===== src/rtl/mem_arbiter.sv =====
// Burst-read memory port arbiter: port 0 fixed priority, ports 1..N-1 round-robin,
// with an in-flight ID queue that steers returned words back to the issuing requester.
module mem_arbiter #(
  parameter int AN    = 24,
  parameter int DN    = 16,
  parameter int N     = 4,
  parameter int BURST = 8,
  parameter int QD    = 4
) (
  input  logic            clkSYS,
  input  logic            aclr,
  input  logic [N-1:0]    req,
  input  logic [N*AN-1:0] req_addr,
  output logic [N-1:0]    req_ack,
  output logic [DN-1:0]   rd_data,
  output logic [N-1:0]    rd_valid,
  output logic            mem_req,
  output logic [AN-1:0]   mem_addr,
  input  logic            mem_ack,
  input  logic [DN-1:0]   mem_data,
  input  logic            mem_valid,
  output logic            busy,
  output logic            err
);

  localparam int GW = $clog2(N);
  localparam int QW = $clog2(QD);
  localparam int BW = $clog2(BURST);
  localparam logic [GW:0]   N_W       = (GW+1)'(N);
  localparam logic [GW-1:0] LAST_PORT = GW'(N-1);
  localparam logic [GW-1:0] ONE_PORT  = GW'(1);
  localparam logic [QW:0]   QD_W      = (QW+1)'(QD);
  localparam logic [BW-1:0] LAST_WORD = BW'(BURST-1);

  typedef enum logic [1:0] {
    S_IDLE  = 2'd0,
    S_ISSUE = 2'd1,
    S_GAP   = 2'd2
  } state_t;

  state_t          state_q;
  logic [GW-1:0]   grant_q;
  logic [GW-1:0]   rr_q;
  logic            mem_req_q;
  logic [AN-1:0]   mem_addr_q;
  logic            err_q;
  logic [GW-1:0]   id_q [QD];
  logic [QW-1:0]   wr_ptr_q;
  logic [QW-1:0]   rd_ptr_q;
  logic [QW:0]     cnt_q;
  logic [QW:0]     cnt_d;
  logic [BW-1:0]   wcnt_q;

  logic            gnt_valid_s;
  logic [GW-1:0]   gnt_idx_s;
  logic [GW:0]     cand_s;
  logic [GW-1:0]   cand_idx_s;
  logic [AN-1:0]   sel_addr_s;
  logic            push_s;
  logic            pop_s;
  logic            q_empty_s;
  logic            q_full_s;
  logic [GW-1:0]   head_s;

  assign q_empty_s = (cnt_q == '0);
  assign q_full_s  = (cnt_q == QD_W);
  assign head_s    = id_q[rd_ptr_q];
  assign push_s    = (state_q == S_ISSUE) && mem_ack;
  assign pop_s     = mem_valid && !q_empty_s && (wcnt_q == LAST_WORD);

  // Grant selection: descending scan so the candidate closest to rr_q wins; port 0 overrides.
  always_comb begin
    gnt_valid_s = 1'b0;
    gnt_idx_s   = '0;
    cand_s      = '0;
    cand_idx_s  = '0;
    sel_addr_s  = '0;
    for (int k = N-2; k >= 0; k--) begin
      cand_s      = {1'b0, rr_q} + (GW+1)'(k);
      cand_s      = (cand_s >= N_W) ? (cand_s - (N_W - (GW+1)'(1))) : cand_s;
      cand_idx_s  = cand_s[GW-1:0];
      gnt_valid_s = gnt_valid_s | req[cand_idx_s];
      gnt_idx_s   = req[cand_idx_s] ? cand_idx_s : gnt_idx_s;
    end
    gnt_valid_s = gnt_valid_s | req[0];
    gnt_idx_s   = req[0] ? '0 : gnt_idx_s;
    for (int i = 0; i < N; i++) begin
      sel_addr_s = (gnt_idx_s == GW'(i)) ? req_addr[i*AN +: AN] : sel_addr_s;
    end
  end

  // Acknowledge and return-data strobes, steered by the granted port and the queue head.
  always_comb begin
    req_ack  = '0;
    rd_valid = '0;
    if (push_s) begin
      req_ack[grant_q] = 1'b1;
    end else begin
      req_ack = '0;
    end
    if (mem_valid && !q_empty_s) begin
      rd_valid[head_s] = 1'b1;
    end else begin
      rd_valid = '0;
    end
  end

  // Queue occupancy next state.
  always_comb begin
    cnt_d = cnt_q;
    case ({push_s, pop_s})
      2'b10:   cnt_d = cnt_q + (QW+1)'(1);
      2'b01:   cnt_d = cnt_q - (QW+1)'(1);
      default: cnt_d = cnt_q;
    endcase
  end

  assign rd_data  = mem_data;
  assign mem_req  = mem_req_q;
  assign mem_addr = mem_addr_q;
  assign busy     = !q_empty_s || mem_req_q;
  assign err      = err_q;

  // Arbitration FSM with registered request/address outputs and round-robin pointer.
  always_ff @(posedge clkSYS or posedge aclr) begin
    if (aclr) begin
      state_q    <= S_IDLE;
      grant_q    <= '0;
      rr_q       <= ONE_PORT;
      mem_req_q  <= 1'b0;
      mem_addr_q <= '0;
    end else begin
      case (state_q)
        S_IDLE: begin
          if (gnt_valid_s && !q_full_s) begin
            grant_q    <= gnt_idx_s;
            mem_addr_q <= sel_addr_s;
            mem_req_q  <= 1'b1;
            state_q    <= S_ISSUE;
          end
        end
        S_ISSUE: begin
          if (mem_ack) begin
            mem_req_q <= 1'b0;
            state_q   <= S_GAP;
            if (grant_q != '0) begin
              rr_q <= (grant_q == LAST_PORT) ? ONE_PORT : (grant_q + ONE_PORT);
            end
          end
        end
        S_GAP: begin
          state_q <= S_IDLE;
        end
        default: begin
          state_q   <= S_IDLE;
          mem_req_q <= 1'b0;
        end
      endcase
    end
  end

  // In-flight ID queue, beat counter and sticky orphan-data flag.
  always_ff @(posedge clkSYS or posedge aclr) begin
    if (aclr) begin
      for (int i = 0; i < QD; i++) begin
        id_q[i] <= '0;
      end
      wr_ptr_q <= '0;
      rd_ptr_q <= '0;
      cnt_q    <= '0;
      wcnt_q   <= '0;
      err_q    <= 1'b0;
    end else begin
      if (push_s) begin
        id_q[wr_ptr_q] <= grant_q;
        wr_ptr_q       <= wr_ptr_q + QW'(1);
      end
      if (pop_s) begin
        rd_ptr_q <= rd_ptr_q + QW'(1);
      end
      cnt_q <= cnt_d;
      if (mem_valid && !q_empty_s) begin
        wcnt_q <= wcnt_q + BW'(1);
      end
      if (mem_valid && q_empty_s) begin
        err_q <= 1'b1;
      end
    end
  end

endmodule


===== config.mk =====
export PLATFORM = ihp-sg13g2
export DESIGN_NAME = mem_arbiter
export DESIGN_NICKNAME = d
export VERILOG_FILES = /design/src/rtl/mem_arbiter.sv
export SDC_FILE = /design/constraint.sdc
export NUM_CORES = 1
export LEC_CHECK = 0
export BUFFER_PORTS_ARGS = -buffer_cell sg13g2_buf_2
export CAP_MARGIN = 20
export CORE_UTILIZATION = 40
export DETAILED_ROUTE_END_ITERATION = 8
export GPL_TIMING_DRIVEN = 0
export PLACE_DENSITY_LB_ADDON = 0.05
export SETUP_SLACK_MARGIN = 0.02
export SLEW_MARGIN = 20
export SYNTH_ARGS = -nofsm -noshare
export SYNTH_HDL_FRONTEND = slang
export SYNTH_SLANG_ARGS = --single-unit

===== constraint.sdc =====
create_clock -name clkSYS -period 1.2 [get_ports clkSYS]
set_input_delay 0.06 -clock clkSYS [delete_from_list [all_inputs] [get_ports clkSYS]]
set_output_delay 0.06 -clock clkSYS [all_outputs]
set_load 0.005 [all_outputs]

==> results_dict.tcl <==
set metrics [dict create \
    grt_overflow_total 0 \
    hold_viol 0 \
    chipWidth_um 153 \
    antenna_left 0 \
    required_ns 1.31 \
    finalSetupTns_ns 0 \
    worst_pin_slew_ns 0.242 \
    crit_arrival_ns 1.23 \
    vias 3329 \
    setup.worst_path.start_class "register" \
    vias_per_cell 5.90 \
    ys_ff_latch 50 \
    std_cell_rows 30 \
    dieArea_um2 23300 \
    power_mw 7.24 \
    period_needed_ns 1.12 \
    drv_fanout 0 \
    yosysWarnings 1 \
    slew_violations 0 \
    floorplan.initialDensity 0.416 \
    wire_per_inst_um 29.0 \
    drt-total-wl_um 16300 \
    coreArea_um2 13300 \
    yosysTopAreaCell "dfrbpq_1" \
    period_share 0.936 \
    leakage_nw 390 \
    post-synth-top-count-cell "inv_1" \
    grt_max_degree 9 \
    synth_cell_types 30 \
    synthesis.area_um2 5530 \
    max_freq_mhz 890 \
    taps 0 \
    syn_area_per_cell_um2 16.0 \
    maxCapViolCount 0 \
    antenna_found_initial 0 \
    synth_commonest_cells "inv_1, dfrbpq_1, a221oi_1" \
    hold_start "mem_valid" \
    htree_levels 3 \
    final.setup_skew_ns 0.00644 \
    first_global_vias 3615 \
    areaGrowthSynthToFinish_pct 40.8 \
    dp_hpwl_um 13200 \
    seq_area_frac_synth 0.443 \
    status "finished, final reports clean" \
    path_clk_slew_ns 0.05 \
    numPortBuffers 154 \
    drtIter0Drc 197 \
    cts.sinks 50 \
    grt_pass1_wl_um 24400 \
    cts_buffer_depth 2 \
    cts-root-buf "buf_4" \
    drc_errors 0 \
    synth_area_leaders "dfrbpq_1, a221oi_1, inv_1" \
    tritoncts "done" \
    crit_path_max_fanout 8 \
    dr.pass1.iters 4 \
    rsz0062_at_grt "yes" \
    drive_above_1_share 0.390 \
    boundaryPins 171 \
    final_core_util 0.586 \
    startpoint "rr_q[1]" \
    gp_congestion 0.630 \
    grt_use_total 0.0934 \
    irDropWorstVdd_uv 15800 \
    numCtsBuffers 9 \
    fin_cells 564 \
    dieHeight_um 153 \
    syn-num-nets 465 \
    powerDensity_nw_per_um2 931 \
    maxSlewHeadroom 0.904 \
    synth_ff_type "dfrbpq_1" \
    end_kind "register" \
    fin_nets 680 \
    setup_viol 0 \
    min-delay-path-class "in -> reg" \
    yosysTopAreaCellShare 0.443 \
    synth_cells 345 \
    critical_path_class "reg -> reg" \
    diodes 0 \
    reg2reg_from "rr_q[1]" \
    placed_cells 532 \
    clock_latency_ns 0.24 \
]
[state kept, by name, summed over array words and instances, names as in the netlist]
name,flops
rd_ptr_q,2
state_q,2
wr_ptr_q,2
grant_q,2
id_q,8
mem_addr,24
wcnt_q,3
err,1
mem_req,1
cnt_q,3
rr_q,2
[per-stage QoR]
step / cell area, µm² / hold WS, ns / setup slack [ns]
after CTS: 7520 / 0.0211 / 0.00312
final: 7780 / 0.0339 / 0.0766
after detailed placement: 7160 / 0.236 / -0.256
after global routing: 7780 / 0.0214 / -0.0209
after global placement: 6920 / 0.236 / -0.383
after floorplan: 5530 / 0.173 / 0.0576
[cells in the final DEF (no fill, tap or decap), types with 6 or more instances in the layout]
cell type and count:
buf_2 175, inv_1 63, buf_1 57, a221oi_1 49, dfrbpq_1 44, a22oi_1 26, nor4_1 19, buf_4 17
mux2_1 10, nor3_1 9, a21o_1 8, nand2b_1 8, xnor2_1 7, o21ai_1 6, nand2_1 6, and2_1 6
dfrbpq_2 6
[critical path, stage by stage, from the launching register on]
cell and delay, ns:
dfrbpq_2 0.21, buf_8 0.08, nand2b_2 0.09, a22oi_1 0.06
buf_2 0.12, buf_8 0.09, buf_16 0.07, a221oi_1 0.18
a22oi_1 0.09
[final timing paths]
path,endpoint,slack [ns],cells past startpoint
max,mem_addr[12],0.08,8
min in group asynchronous,wcnt_q[2],0.33,4
min,err,0.03,2
min reg2reg,wcnt_q[2],0.28,1
max in group asynchronous,mem_addr[13],0.57,5
max reg2reg,mem_addr[12],0.08,8
[per-layer routing]
layer,vias to the layer above,share of wire,GRT usage,wire length [µm]
Metal4,0,0.042,0,682
Metal5,-,0,0,0
Metal1,1740,-,-,-
Metal3,103,0.47,0.157,7720
Metal2,1486,0.49,0.224,7930
[what timing repair did]
item,in CTS,in global routing
resized for setup,31,31
hold buffers,0,0
setup endpoints to repair,30,34
setup buffers,12,7
pin swaps,18,19
[layout make-up]
class / instances / area, µm²
timing repair buffer: 205 / 2000
sequential: 50 / 2460
clock buffer: 9 / 131
buffer: 44 / 417
inverter: 58 / 321
clock inverter: 6 / 32.7
multi-input combinational: 192 / 2420
fill: 754 / 5500
[report_power, final]
part	switching, mW	total (mW)	internal (mW)
logic	1.35	2.84	1.49
registers	0.350	3.73	3.38
clock network	0.386	0.678	0.292
total	2.09	7.24	5.15
[cells by family (layout without fill, tap and decap cells)]
kind of cell,count (synthesis),count (layout),share of synthesized area
flops,50,50,0.443
xor+xnor,10,10,0.0263
simple gates,75,75,0.132
mux,12,12,0.0466
buf+inv,103,322,0.132
compound gates,95,95,0.220
Power figures use the tool's default switching activity.
